## src/rtl/io_bus_bridge.sv

```systemverilog
`default_nettype none
// ============================================================================
//  Module      : io_bus_bridge
//  Description : CPU-side master for the peripheral bus. Registers one CPU
//                I/O load/store request, drives the peripheral select and
//                strobes until the peripheral answers ready (or the watchdog
//                expires), then returns data plus a one-cycle ack.
//  Ports       :
//    i_clk, i_rst                  clock, synchronous active-low reset
//    i_cpu_req/we/addr/wdata       CPU request, sampled only in IDLE
//    o_cpu_busy/ack/err/rdata      CPU stall, completion pulse, status, data
//    o_addr/sel/we/re/wdata        peripheral bus request side
//    i_rdata, i_rdy                peripheral bus response side
//    i_err_clr                     clears the sticky timeout flag
//    o_err_flag, o_err_addr        sticky timeout flag, last timed-out addr
//  Revision    : 1.0 - initial release
// ============================================================================
module io_bus_bridge #(
    parameter int          TMO_CYCLES = 255,
    parameter int          TMO_W      = 8,
    parameter logic [15:0] ERR_RDATA  = 16'hDEAD
) (
    input  logic        i_clk,
    input  logic        i_rst,
    input  logic        i_cpu_req,
    input  logic        i_cpu_we,
    input  logic [15:0] i_cpu_addr,
    input  logic [15:0] i_cpu_wdata,
    output logic        o_cpu_busy,
    output logic        o_cpu_ack,
    output logic        o_cpu_err,
    output logic [15:0] o_cpu_rdata,
    output logic [15:0] o_addr,
    output logic        o_sel,
    output logic        o_we,
    output logic        o_re,
    output logic [15:0] o_wdata,
    input  logic [15:0] i_rdata,
    input  logic        i_rdy,
    input  logic        i_err_clr,
    output logic        o_err_flag,
    output logic [15:0] o_err_addr
);

    localparam logic [1:0] c_ST_IDLE   = 2'd0;
    localparam logic [1:0] c_ST_ACCESS = 2'd1;
    localparam logic [1:0] c_ST_RESP   = 2'd2;

    // Counter starts at 0 on the first ACCESS cycle, so comparing against
    // TMO_CYCLES-1 allows exactly TMO_CYCLES cycles in ACCESS.
    localparam logic [TMO_W-1:0] c_TMO_LAST = TMO_W'(TMO_CYCLES - 1);
    localparam logic [TMO_W-1:0] c_CNT_ONE  = TMO_W'(1);

    logic [1:0]       r_state,     w_state_nxt;
    logic [TMO_W-1:0] r_tmo_cnt,   w_tmo_cnt_nxt;
    logic             r_busy,      w_busy_nxt;
    logic             r_ack,       w_ack_nxt;
    logic             r_err,       w_err_nxt;
    logic [15:0]      r_rdata,     w_rdata_nxt;
    logic [15:0]      r_addr,      w_addr_nxt;
    logic             r_sel,       w_sel_nxt;
    logic             r_we,        w_we_nxt;
    logic             r_re,        w_re_nxt;
    logic [15:0]      r_wdata,     w_wdata_nxt;
    logic             r_err_flag,  w_err_flag_nxt;
    logic [15:0]      r_err_addr,  w_err_addr_nxt;

    // Next-state and next-output logic; every output is the registered copy
    // of these values, so no input reaches an output combinationally.
    always_comb begin
        w_state_nxt    = r_state;
        w_tmo_cnt_nxt  = r_tmo_cnt;
        w_ack_nxt      = 1'b0;
        w_err_nxt      = r_err;
        w_rdata_nxt    = r_rdata;
        w_addr_nxt     = r_addr;
        w_sel_nxt      = r_sel;
        w_we_nxt       = r_we;
        w_re_nxt       = r_re;
        w_wdata_nxt    = r_wdata;
        w_err_flag_nxt = r_err_flag;
        w_err_addr_nxt = r_err_addr;

        // Clear first so a timeout later in this block overrides it.
        if (i_err_clr) begin
            w_err_flag_nxt = 1'b0;
        end

        case (r_state)
            c_ST_IDLE: begin
                if (i_cpu_req) begin
                    w_addr_nxt    = i_cpu_addr;
                    w_we_nxt      = i_cpu_we;
                    w_re_nxt      = ~i_cpu_we;
                    w_wdata_nxt   = i_cpu_wdata;
                    w_sel_nxt     = 1'b1;
                    w_tmo_cnt_nxt = '0;
                    w_state_nxt   = c_ST_ACCESS;
                end
            end

            c_ST_ACCESS: begin
                w_tmo_cnt_nxt = r_tmo_cnt + c_CNT_ONE;
                // Ready is tested first so it wins over a coincident timeout.
                if (i_rdy) begin
                    w_rdata_nxt = r_we ? 16'h0000 : i_rdata;
                    w_err_nxt   = 1'b0;
                    w_sel_nxt   = 1'b0;
                    w_we_nxt    = 1'b0;
                    w_re_nxt    = 1'b0;
                    w_ack_nxt   = 1'b1;
                    w_state_nxt = c_ST_RESP;
                end else if (r_tmo_cnt == c_TMO_LAST) begin
                    w_rdata_nxt    = r_we ? 16'h0000 : ERR_RDATA;
                    w_err_nxt      = 1'b1;
                    w_err_flag_nxt = 1'b1;
                    w_err_addr_nxt = r_addr;
                    w_sel_nxt      = 1'b0;
                    w_we_nxt       = 1'b0;
                    w_re_nxt       = 1'b0;
                    w_ack_nxt      = 1'b1;
                    w_state_nxt    = c_ST_RESP;
                end
            end

            c_ST_RESP: begin
                w_state_nxt = c_ST_IDLE;
            end

            default: begin
                w_state_nxt = c_ST_IDLE;
                w_sel_nxt   = 1'b0;
                w_we_nxt    = 1'b0;
                w_re_nxt    = 1'b0;
            end
        endcase

        w_busy_nxt = (w_state_nxt != c_ST_IDLE);
    end

    always_ff @(posedge i_clk) begin
        if (!i_rst) begin
            r_state    <= c_ST_IDLE;
            r_tmo_cnt  <= '0;
            r_busy     <= 1'b0;
            r_ack      <= 1'b0;
            r_err      <= 1'b0;
            r_rdata    <= 16'h0000;
            r_addr     <= 16'h0000;
            r_sel      <= 1'b0;
            r_we       <= 1'b0;
            r_re       <= 1'b0;
            r_wdata    <= 16'h0000;
            r_err_flag <= 1'b0;
            r_err_addr <= 16'h0000;
        end else begin
            r_state    <= w_state_nxt;
            r_tmo_cnt  <= w_tmo_cnt_nxt;
            r_busy     <= w_busy_nxt;
            r_ack      <= w_ack_nxt;
            r_err      <= w_err_nxt;
            r_rdata    <= w_rdata_nxt;
            r_addr     <= w_addr_nxt;
            r_sel      <= w_sel_nxt;
            r_we       <= w_we_nxt;
            r_re       <= w_re_nxt;
            r_wdata    <= w_wdata_nxt;
            r_err_flag <= w_err_flag_nxt;
            r_err_addr <= w_err_addr_nxt;
        end
    end

    assign o_cpu_busy  = r_busy;
    assign o_cpu_ack   = r_ack;
    assign o_cpu_err   = r_err;
    assign o_cpu_rdata = r_rdata;
    assign o_addr      = r_addr;
    assign o_sel       = r_sel;
    assign o_we        = r_we;
    assign o_re        = r_re;
    assign o_wdata     = r_wdata;
    assign o_err_flag  = r_err_flag;
    assign o_err_addr  = r_err_addr;

endmodule
`default_nettype wire
```

## config.mk

```make
export PLATFORM = asap7
export DESIGN_NAME = io_bus_bridge
export DESIGN_NICKNAME = d
export VERILOG_FILES = /design/src/rtl/io_bus_bridge.sv
export SDC_FILE = /design/constraint.sdc
export NUM_CORES = 1
export LEC_CHECK = 0
export CAP_MARGIN = 20
export CORE_MARGIN = 2
export CORE_UTILIZATION = 60
export CORNER = TC
export DETAILED_ROUTE_END_ITERATION = 6
export DONT_BUFFER_PORTS = 1
export GPL_ROUTABILITY_DRIVEN = 0
export GPL_TIMING_DRIVEN = 0
export PLACE_DENSITY = 0.78
export SLEW_MARGIN = 20
export SYNTH_ARGS = -nofsm -noshare
export SYNTH_HDL_FRONTEND = slang
export SYNTH_SLANG_ARGS = --single-unit
```

## constraint.sdc

```tcl
# times in ps, capacitances in fF
create_clock -name i_clk -period 680 [get_ports i_clk]
set_clock_uncertainty 15 [all_clocks]
set_input_delay 136 -clock i_clk [delete_from_list [all_inputs] [get_ports i_clk]]
set_output_delay 136 -clock i_clk [all_outputs]
set_load 10 [all_outputs]
```

==> results of run 1 <==
-- cells by family after synthesis --
group | count (synthesis)
compound gates | 97
buf+inv | 109
flops | 81
simple gates | 96
-- stage by stage --
step | power, uW | worst slack [ps]
global placement | 220 | 332
finish | 300 | 341
floorplan | 216 | 349
detailed placement | 221 | 330
global route | 307 | 334
CTS | 301 | 340
-- power by group --
part	internal, uW	switching (uW)
clock network	37.5	48.3
logic	15.7	45.1
registers	150	3.24
-- sequential cells by signal, summed over array words and instances, names as in the netlist, 2 cells and up --
signal       flops
o_addr          16
r_tmo_cnt        8
r_state          2
o_err_addr      16
o_cpu_rdata     16
o_wdata         16
-- layout by cell type, fill, tap and decap left out, drive strengths merged, types with 6 or more instances in the layout --
cell type / count
OR3: 19
INV: 86
OR2: 32
OAI22: 11
OA211: 55
OA21: 13
AO21: 6
BUF: 38
NOR2: 20
AND3: 6
DFFHQN: 81
-- worst reg2reg max path, delay by kind of cell (launching register included) --
kind            cells  stage delay (ps)
compound gates      1               30
buf+inv             1               33
flops               1               79
simple gates        3              155
-- layer usage --
metal / wire (um) / share of wire (%) / GRT usage (%)
M4: 186 / 17 / 5.66
M6: 0 / 0 / 0
M3: 449 / 41 / 13.6
M5: 98 / 8.9 / 3.96
M7: 0 / 0 / 0
M2: 366 / 33 / 14.6
-- layout make-up --
class	count	area (um^2)
inverter	83	3.78
buffer	26	2.08
clock inverter	3	0.248
clock buffer	12	1.37
sequential	81	23.6
fill	406	27.1
multi-input combinational	193	20.3
tap	66	1.92
-- worst paths after layout --
check	to	slack, ps	depth (start not counted)
setup / recovery	o_we	341	1
hold / removal	o_cpu_rdata[7]	35	1
setup reg to reg	o_err_addr[7]	353	5
hold reg to reg	o_cpu_rdata[7]	35	1
==> implementation parameters, run 1 <==
Parameter                              Value

Logic synthesis
  Most frequent cell after synthesis    DFFHQNx1
  Portion of synthesized cell area occupied by the leading cell type    47.5%
  Xor and xnor area share after synthesis    0%
  Flip-flop cell with the highest count after synthesis    DFFHQNx1
  Synthesized netlist cell count    383
  Share of flip-flops with an asynchronous set or reset    0%
  Distinct cell type count of the synthesized netlist    29
  Count of synthesis-stage warnings from yosys    1
  Most area-hungry cell type in the Yosys netlist    DFFHQNx1
  Count of state elements after synthesis    81
  Mean Syn Cell Area    0.130 um^2
  Top area cells in the synthesized netlist    DFFHQNx1 47%, OA211x2 13%, INVx1 6.4%
  Combinational family with the most area after synthesis    compound AO/OA/AOI/OAI gates
  Post-Syn Nets    437
  Adder-cell share of the synthesized area    0%
  Synthesized-area fraction occupied by and/or/nand/nor cells    17.6%
  Top post-synthesis cells by count    81 x DFFHQNx1, 73 x INVx1, 55 x OA211x2
  Sequential element share of the synthesized area    47.5%
  Post-Synthesis Cell Area    49.7 um^2
  Compound-gate portion of the synthesized area    23.1%

Clocking
  Number of buffers added by the clock tree synthesis step    9
  Clock slew at reported path FFs    38 ps
  Number of setup buffers added after CTS    0
  Clock tree from TritonCTS    built
  Maximum clock insertion buffer count    2
  Quantity of hold-fixing buffers added after cts    0
  Clock Sinks    81
  Post_cts resized    0
  Root Driver    BUFx2
  Clock insertion delay at the later pin of the skew report    66 ps
  Count of H-tree levels built during CTS    3

Worst setup path
  Required time worst endpoint    529 ps
  Slowest-stage cell, CP    DFFHQNx1
  Kind of start point of the critical path    flop
  Type of the setup path with the least slack    reg -> out
  Family with the most delay on the worst path    flip-flops
  Critical Path End Type    output port
  Crit path largest cell delay    62 ps
  Buf+Inv Stages, Crit Path    1
  Worst Path Arrival    188 ps
  CP startpoint    o_we
  Critical path cell sequence    INVx1
  Crit Path Max Fanout    3
  R2r startpoint    r_tmo_cnt[3]

Place
  Placed Area    51.7 um^2
  I/O Buffers    0
  Placed wire-length estimate after detailed placement    863 um
  Number of instances in the placed design    449

Global routing
  Number of global-route vias before repair    3220
  Grt ovf    0
  Largest net degree at the start of global routing    14
  Wire length of the first global-routing pass    1.64 mm
  Overall fraction of global-route tracks in use    7.61%

Timing
  Fin crit share    49.8%
  Total setup violations reported at the end of the flow    0
  Timing-limited maximum frequency    2950 MHz
  Total negative slack    0 ps
  Normalized max-slew margin    63.3%
  Worst Hold Margin    35.3 ps
  Max Slew Vio Count    0
  Unrepaired setup endpoints after global routing    no
  Final count of hold timing violations    0
  Worst Tran Pin Value    117 ps
  Final period demand of the worst path    339 ps

Drt
  Via count normalized by instance count    7.37
  Residual DRC count    0
  Post-DR wirelength/cell    2.37 um
  Final WL    1.10 mm
  First-pass detailed-route iteration total    4
  Number of nets still failing antenna checks after routing    0
  Via count    3421
  Number of violations reported at the end of detailed-routing iteration 0    83

Layout
  Core utilization of the finished layout    66.3%
  Share of layout cells above drive strength 1    39.9%
  Inserted Diodes    0
  Final std cells w/o fill    464
  Post-route cell area    53.3 um^2
  Area grow syn2layout    7.12%
  Net count, final    448

Power
  Static Leakage    0.0466 uW
  Power per unit of standard cell area    5630 nW/um^2
  Worst voltage drop across the vdd grid    0.00156 V

Die
  Starting utilization of the core area    61.9%
  Area of the core    80.4 um^2
  X dimension of the die    13.1 um
  Cell Rows    33
  Overall die area    172 um^2
  Die Height    13.1 um
  I/O Pins    125

Job
  # Max-Cap Violations    0

Hold path
  Min-delay worst type    reg -> reg
  Critical hold path startpoint    o_cpu_rdata[7]

Status
  Outcome    complete, no violations
Note: power is estimated with default switching activity, not from simulation.
==> inputs of run 2 (changes only) <==
Settings changed: CORE_UTILIZATION 60 to 56, PLACE_DENSITY 0.78 to 0.77.
Clock period 680 ps to 300 ps, I/O delays scaled along.
==> implementation parameters, run 2 (synthesized netlist as in run 1, its figures left out) <==
Parameter                              Value

Status
  Outcome    complete, no violations

Layout
  Inserted Diodes    0 (unchanged)
  Most used cells in the layout excluding fill and tap cells    81 x DFFHQNx1, 72 x INVx1, 66 x BUFx2
  Net count, final    496 (+11%)
  Area grow syn2layout    14.2%
  Core utilization of the finished layout    66.3% (-0.069 points)
  Share of layout cells above drive strength 1    46.6% (+6.7 points)
  Most common library cell in the layout ignoring fill and taps    DFFHQNx1
  Number of fill cells in the layout    446 (+9.9%)

Drt
  Residual DRC count    0 (unchanged)
  Number of nets still failing antenna checks after routing    0 (unchanged)
  Post-DR wirelength/cell    2.27 um (-4.1%)
  First-pass detailed-route iteration total    4 (unchanged)
  Via count    3584 (+4.8%)
  Via count normalized by instance count    6.97 (-5.4%)
  Routed wl M4    180 um (-3.2%)
  WL M2    398 um (+8.7%)
  Number of violations reported at the end of detailed-routing iteration 0    78 (-6.0%)
  Routed wl M3    506 um (+13%)
  Final WL    1.17 mm (+6.3%)

Timing
  Normalized max-slew margin    63.7% (+0.39 points)
  Max Slew Vio Count    0 (unchanged)
  Worst-case setup margin in the final layout    2.32 ps (-339 ps)
  Final count of hold timing violations    0 (unchanged)
  Worst Tran Pin Value    116 ps (-1.24 ps)
  Unrepaired setup endpoints after global routing    no
  Timing-limited maximum frequency    3360 MHz
  Worst Hold Margin    6.78 ps (-28.6 ps)
  Total setup violations reported at the end of the flow    0 (unchanged)
  Final period demand of the worst path    298 ps
  Fin crit share    99.2%

Power
  Static Leakage    0.0516 uW (+11%)
  Reported net switching power    230 uW (+140%)
  Comb power frac    22.1% (+1.8 points)
  Part of the total power dissipated in the clock network    25.7% (-2.9 points)
  Switching part of the total power    34.6% (+2.3 points)
  Part of the total power dissipated in sequential elements    52.2% (+1.1 points)
  Pwr Total    666 uW (+120%)
  Worst voltage drop across the vdd grid    0.00325 V (+110%)
  Power per unit of standard cell area    11700 nW/um^2 (+110%)
  Cell internal power dissipation    435 uW (+110%)

Global routing
  Overall fraction of global-route tracks in use    7.72% (+0.11 points)
  Highest-utilization routing layer at the global route stage    M2
  Grt ovf    0 (unchanged)
  Largest net degree at the start of global routing    15 (+1)
  M2 GRT Util    15.4% (+0.74 points)
  Number of global-route vias before repair    3459 (+7.4%)
  Grt M4 use    5.07% (-0.59 points)
  Wire length of the first global-routing pass    1.78 mm (+8.8%)
  Global-route M3 utilization    14.2% (+0.62 points)

Clocking
  Clock tree from TritonCTS    built
  Number of buffers added by the clock tree synthesis step    9 (unchanged)
  Clock slew at reported path FFs    42 ps (+4 ps)
  Maximum clock insertion buffer count    2 (unchanged)
  Count of H-tree levels built during CTS    3 (unchanged)
  Clock insertion delay at the later pin of the skew report    66 ps (about the same)
  Clock Sinks    81 (unchanged)
  Root Driver    BUFx2

Worst setup path
  Most common cell on crit path    BUFx6f
  Critical Path End Type    flop
  Crit path largest cell delay    60 ps (about the same)
  Type of the setup path with the least slack    reg -> reg
  Critical path cell sequence    BUFx6f -> OR5x1 -> OR4x2 -> BUFx6f -> OR3x1 -> OA211x2
  Crit Path Max Fanout    10 (+7)
  Worst Path Arrival    349 ps (+161 ps)
  Slowest-stage cell, CP    DFFHQNx1
  Required time worst endpoint    351 ps (-178 ps)
  Kind of start point of the critical path    flop

Die
  Cell Rows    34 (+3.0%)
  Area of the core    85.8 um^2 (+6.7%)
  I/O Pins    125 (unchanged)
  Starting utilization of the core area    58.0% (-3.9 points)
  Overall die area    180 um^2 (+4.9%)
  X dimension of the die    13.4 um (+2.4%)
  Die Height    13.4 um (+2.4%)

Place
  Pre-CTS setup slack    -16.0 ps (-346 ps)
  Placed wire-length estimate after detailed placement    889 um (+3.0%)
  I/O Buffers    0 (unchanged)

Hold path
  Min-delay worst type    in -> reg

Job
  # Max-Cap Violations    0 (unchanged)
[run 2: path summary, 6_finish.rpt]
| kind | from | endpoint | slack [ps] | cells after the start |
|---|---|---|---|---|
| setup / recovery | r_tmo_cnt[1] | o_err_addr[8] | 2 | 6 |
| hold / removal | i_rdata[7] | o_cpu_rdata[7] | 7 | 4 |
| setup reg to reg | r_tmo_cnt[1] | o_err_addr[8] | 2 | 6 |
| hold reg to reg | o_cpu_rdata[12] | o_cpu_rdata[12] | 35 | 1 |
[run 2: worst max-delay path: cells and delay by family (launching register included)]
kind,cells,cell delay [ps]
AOI/OAI and AO/OA,1,35
buffers and inverters,2,54
DFF,1,60
and+or+nand+nor,3,132
[run 2: cell type report]
| cell class | count | area, um^2 | area share [%] |
|---|---|---|---|
| clock buffer | 10 | 0.860 | 1.51 |
| timing repair buffer | 48 | 3.70 | 6.52 |
| tap | 68 | 1.98 | 3.49 |
| multi-input combinational | 193 | 20.3 | 35.7 |
| sequential | 81 | 23.6 | 41.6 |
| clock inverter | 5 | 0.481 | 0.847 |
| inverter | 83 | 3.79 | 6.67 |
| buffer | 26 | 2.11 | 3.72 |
[run 2: power groups by stage]
stage | clock network (uW) | logic (uW) | registers, uW
floorplan | 0 | 128 | 361
global placement | 0 | 138 | 361
detailed placement | 0 | 139 | 362
CTS | 171 | 147 | 347
global route | 182 | 152 | 348
finish | 171 | 147 | 347
[run 2: what timing repair did]
action | CTS | global route
setup endpoints to repair | 13 | 10
pin swaps | 2 | 0
hold endpoints to repair | 21 | 2
gates resized for setup | 2 | 1
hold buffers | 36 | 2
setup buffers | 10 | 0
[run 2: metal layers]
layer  part of all wire (%)  up-vias
M7                        0        -
M6                        0        0
M5                      7.1        0
M4                       15       79
M3                       43      274
M2                       34     1843
M1                        -     1388
[run 2: stage by stage]
stage | cell area, um^2 | cells | TNS [ps]
final | 56.8 | 514 | 0
after global routing | 56.8 | 514 | 0
after CTS | 56.7 | 512 | 0
after detailed placement | 51.7 | 451 | -157
after global placement | 51.7 | 451 | -149
after floorplan | 49.7 | 383 | 0
==> inputs of run 3 (changes only) <==
Settings changed: BUFFER_PORTS_ARGS set to -buffer_cell BUFx2_ASAP7_75t_R, CAP_MARGIN 20 to 15, CORE_MARGIN 2 to 1.5, CORE_UTILIZATION 56 to 47, DONT_BUFFER_PORTS 1 to unset, PLACE_DENSITY 0.77 to 0.78.
==> implementation parameters, run 3 (synthesized netlist as in run 1, its figures left out) <==
Parameter                              Value

Worst setup path
  Critical Path End Type    flop
  Critical path cell sequence    BUFx6f -> OR5x1 -> OR4x2 -> BUFx3 -> OR3x1 -> OA211x2
  Crit Path Max Fanout    8 (-2)
  CP startpoint    r_tmo_cnt[1]
  Crit path largest cell delay    59 ps (about the same)
  R2r startpoint    r_tmo_cnt[1]
  Type of the setup path with the least slack    reg -> reg
  Family with the most delay on the worst path    simple AND/OR/NAND/NOR gates
  Required time worst endpoint    348 ps (-3 ps)
  Buf+Inv Stages, Crit Path    2 (unchanged)
  Worst Path Arrival    344 ps (-5 ps)
  Kind of start point of the critical path    flop
  Slowest-stage cell, CP    DFFHQNx1

Drt
  Post-DR wirelength/cell    1.85 um (-19%)
  Number of violations reported at the end of detailed-routing iteration 0    90 (+15%)
  Via count normalized by instance count    6.29 (-9.8%)
  Number of nets still failing antenna checks after routing    0 (unchanged)
  First-pass detailed-route iteration total    3 (-1)
  Final WL    1.15 mm (-1.6%)
  Residual DRC count    0 (unchanged)
  Via count    3907 (+9.0%)

Global routing
  Grt ovf    0 (unchanged)
  Largest net degree at the start of global routing    14 (-1)
  Wire length of the first global-routing pass    1.79 mm (+0.34%)
  Overall fraction of global-route tracks in use    7.80% (+0.074 points)
  Number of global-route vias before repair    3688 (+6.6%)

Layout
  Multi-input gate area in the final layout    20.3 um^2 (unchanged)
  Share of layout cells above drive strength 1    56.5% (+9.9 points)
  Inserted Diodes    0 (unchanged)
  Most common library cell in the layout ignoring fill and taps    BUFx2
  Flip-flop and latch area    23.6 um^2 (unchanged)
  Area grow syn2layout    30.2%
  Net count, final    596 (+20%)
  Number of fill cells in the layout    521 (+17%)
  Core utilization of the finished layout    63.2% (-3.1 points)
  Most used cells in the layout excluding fill and tap cells    171 x BUFx2, 81 x DFFHQNx1, 72 x INVx1

Clocking
  Clock tree from TritonCTS    built
  Number of buffers added by the clock tree synthesis step    9 (unchanged)
  Clock slew at reported path FFs    38 ps (-3 ps)
  Clock insertion delay at the later pin of the skew report    65 ps (about the same)
  Maximum clock insertion buffer count    2 (unchanged)
  Root Driver    BUFx2
  Clock Sinks    81 (unchanged)
  Count of H-tree levels built during CTS    3 (unchanged)

Power
  Power per unit of standard cell area    11400 nW/um^2 (-2.5%)
  Static Leakage    0.0610 uW (+18%)
  Worst voltage drop across the vdd grid    0.00408 V (+25%)

Place
  Placed wire-length estimate after detailed placement    902 um (+1.5%)
  I/O Buffers    123 (+123)
  Pre-CTS setup slack    -12.8 ps (+3.24 ps)

Timing
  Worst Tran Pin Value    69.7 ps (-46.4 ps)
  Final period demand of the worst path    296 ps (-1.34 ps)
  Final count of hold timing violations    0 (unchanged)
  Fin crit share    98.8% (-0.45 points)
  Worst Hold Margin    11.3 ps (+4.52 ps)
  Normalized max-slew margin    78.2% (+14 points)
  Max Slew Vio Count    0 (unchanged)
  Worst-case setup margin in the final layout    3.66 ps (+1.34 ps)
  Timing-limited maximum frequency    3370 MHz (+0.45%)
  Unrepaired setup endpoints after global routing    yes
  Total setup violations reported at the end of the flow    0 (unchanged)

Hold path
  Critical hold path startpoint    i_rdata[0]
  Min-delay worst type    in -> reg

Die
  Overall die area    177 um^2 (-2.0%)
  Die Height    13.3 um (-1.0%)
  Area of the core    102 um^2 (+20%)
  X dimension of the die    13.3 um (-1.0%)
  Cell Rows    37 (+8.8%)
  Starting utilization of the core area    48.5% (-9.5 points)
  I/O Pins    125 (unchanged)

Job
  # Max-Cap Violations    0 (unchanged)

Status
  Outcome    complete, no violations
run 3: cell count changes in the layout (fill, tap and decap cells not counted):
cell,before,now
BUFx10,1,3
INVx5,1,0
BUFx6f,3,2
INVx6,2,0
BUFx2,66,171
BUFx24,0,1
BUFx3,14,11
run 3: timing repair:
item                                    4_1_cts  5_1_grt
pin swaps                                     2        1
setup buffers                                 6        1
endpoints found under the hold margin        16        2
hold buffers                                 16        2
endpoints found under the setup margin       12       18
resized for setup                             1        1
run 3: worst paths after layout:
path         depth (start not counted)        endpoint  slack, ps
max                                  6   o_err_addr[1]          4
min                                  4  o_cpu_rdata[0]         11
max reg2reg                          6   o_err_addr[1]          4
min reg2reg                          1  o_cpu_rdata[9]         36
run 3: layer usage:
metal	up-vias	routed length, um	share of wire, %	global-route usage, %
M7	-	0	0	0
M3	250	535	47	15.1
M5	2	90	7.8	4.49
M2	1966	426	37	16.4
M4	100	96	8.3	2.42
M6	0	0	0	0
M1	1589	-	-	-
run 3: worst register-to-register path, stage by stage, from the launching register on:
cell	delay (ps)
DFFHQNx1	59
BUFx6f	25
OR5x1	43
OR4x2	59
BUFx3	30
OR3x1	29
OA211x2	35
run 3: layout make-up:
class	count	share of cell area [%]
sequential	81	36.5
multi-input combinational	193	31.3
timing repair buffer	148	16.8
inverter	83	5.85
tap	74	3.33
buffer	26	3.24
clock buffer	14	2.75
clock inverter	2	0.225
run 3: stage by stage:
step                      total power [uW]  cell area, um^2  TNS, ps  instances
after floorplan                        489             49.7        0        383
after global placement                 528             60.9     -111        580
after detailed placement               530             60.9     -124        580
after CTS                              742             64.5        0        618
after global routing                   758             64.7    -7.33        621
final                                  740             64.7        0        621
run 3: power by group:
part           internal [uW]  total (uW)  switching (uW)
clock                    111         220             110
combinational           61.0         172             111
sequential               340         347            7.14
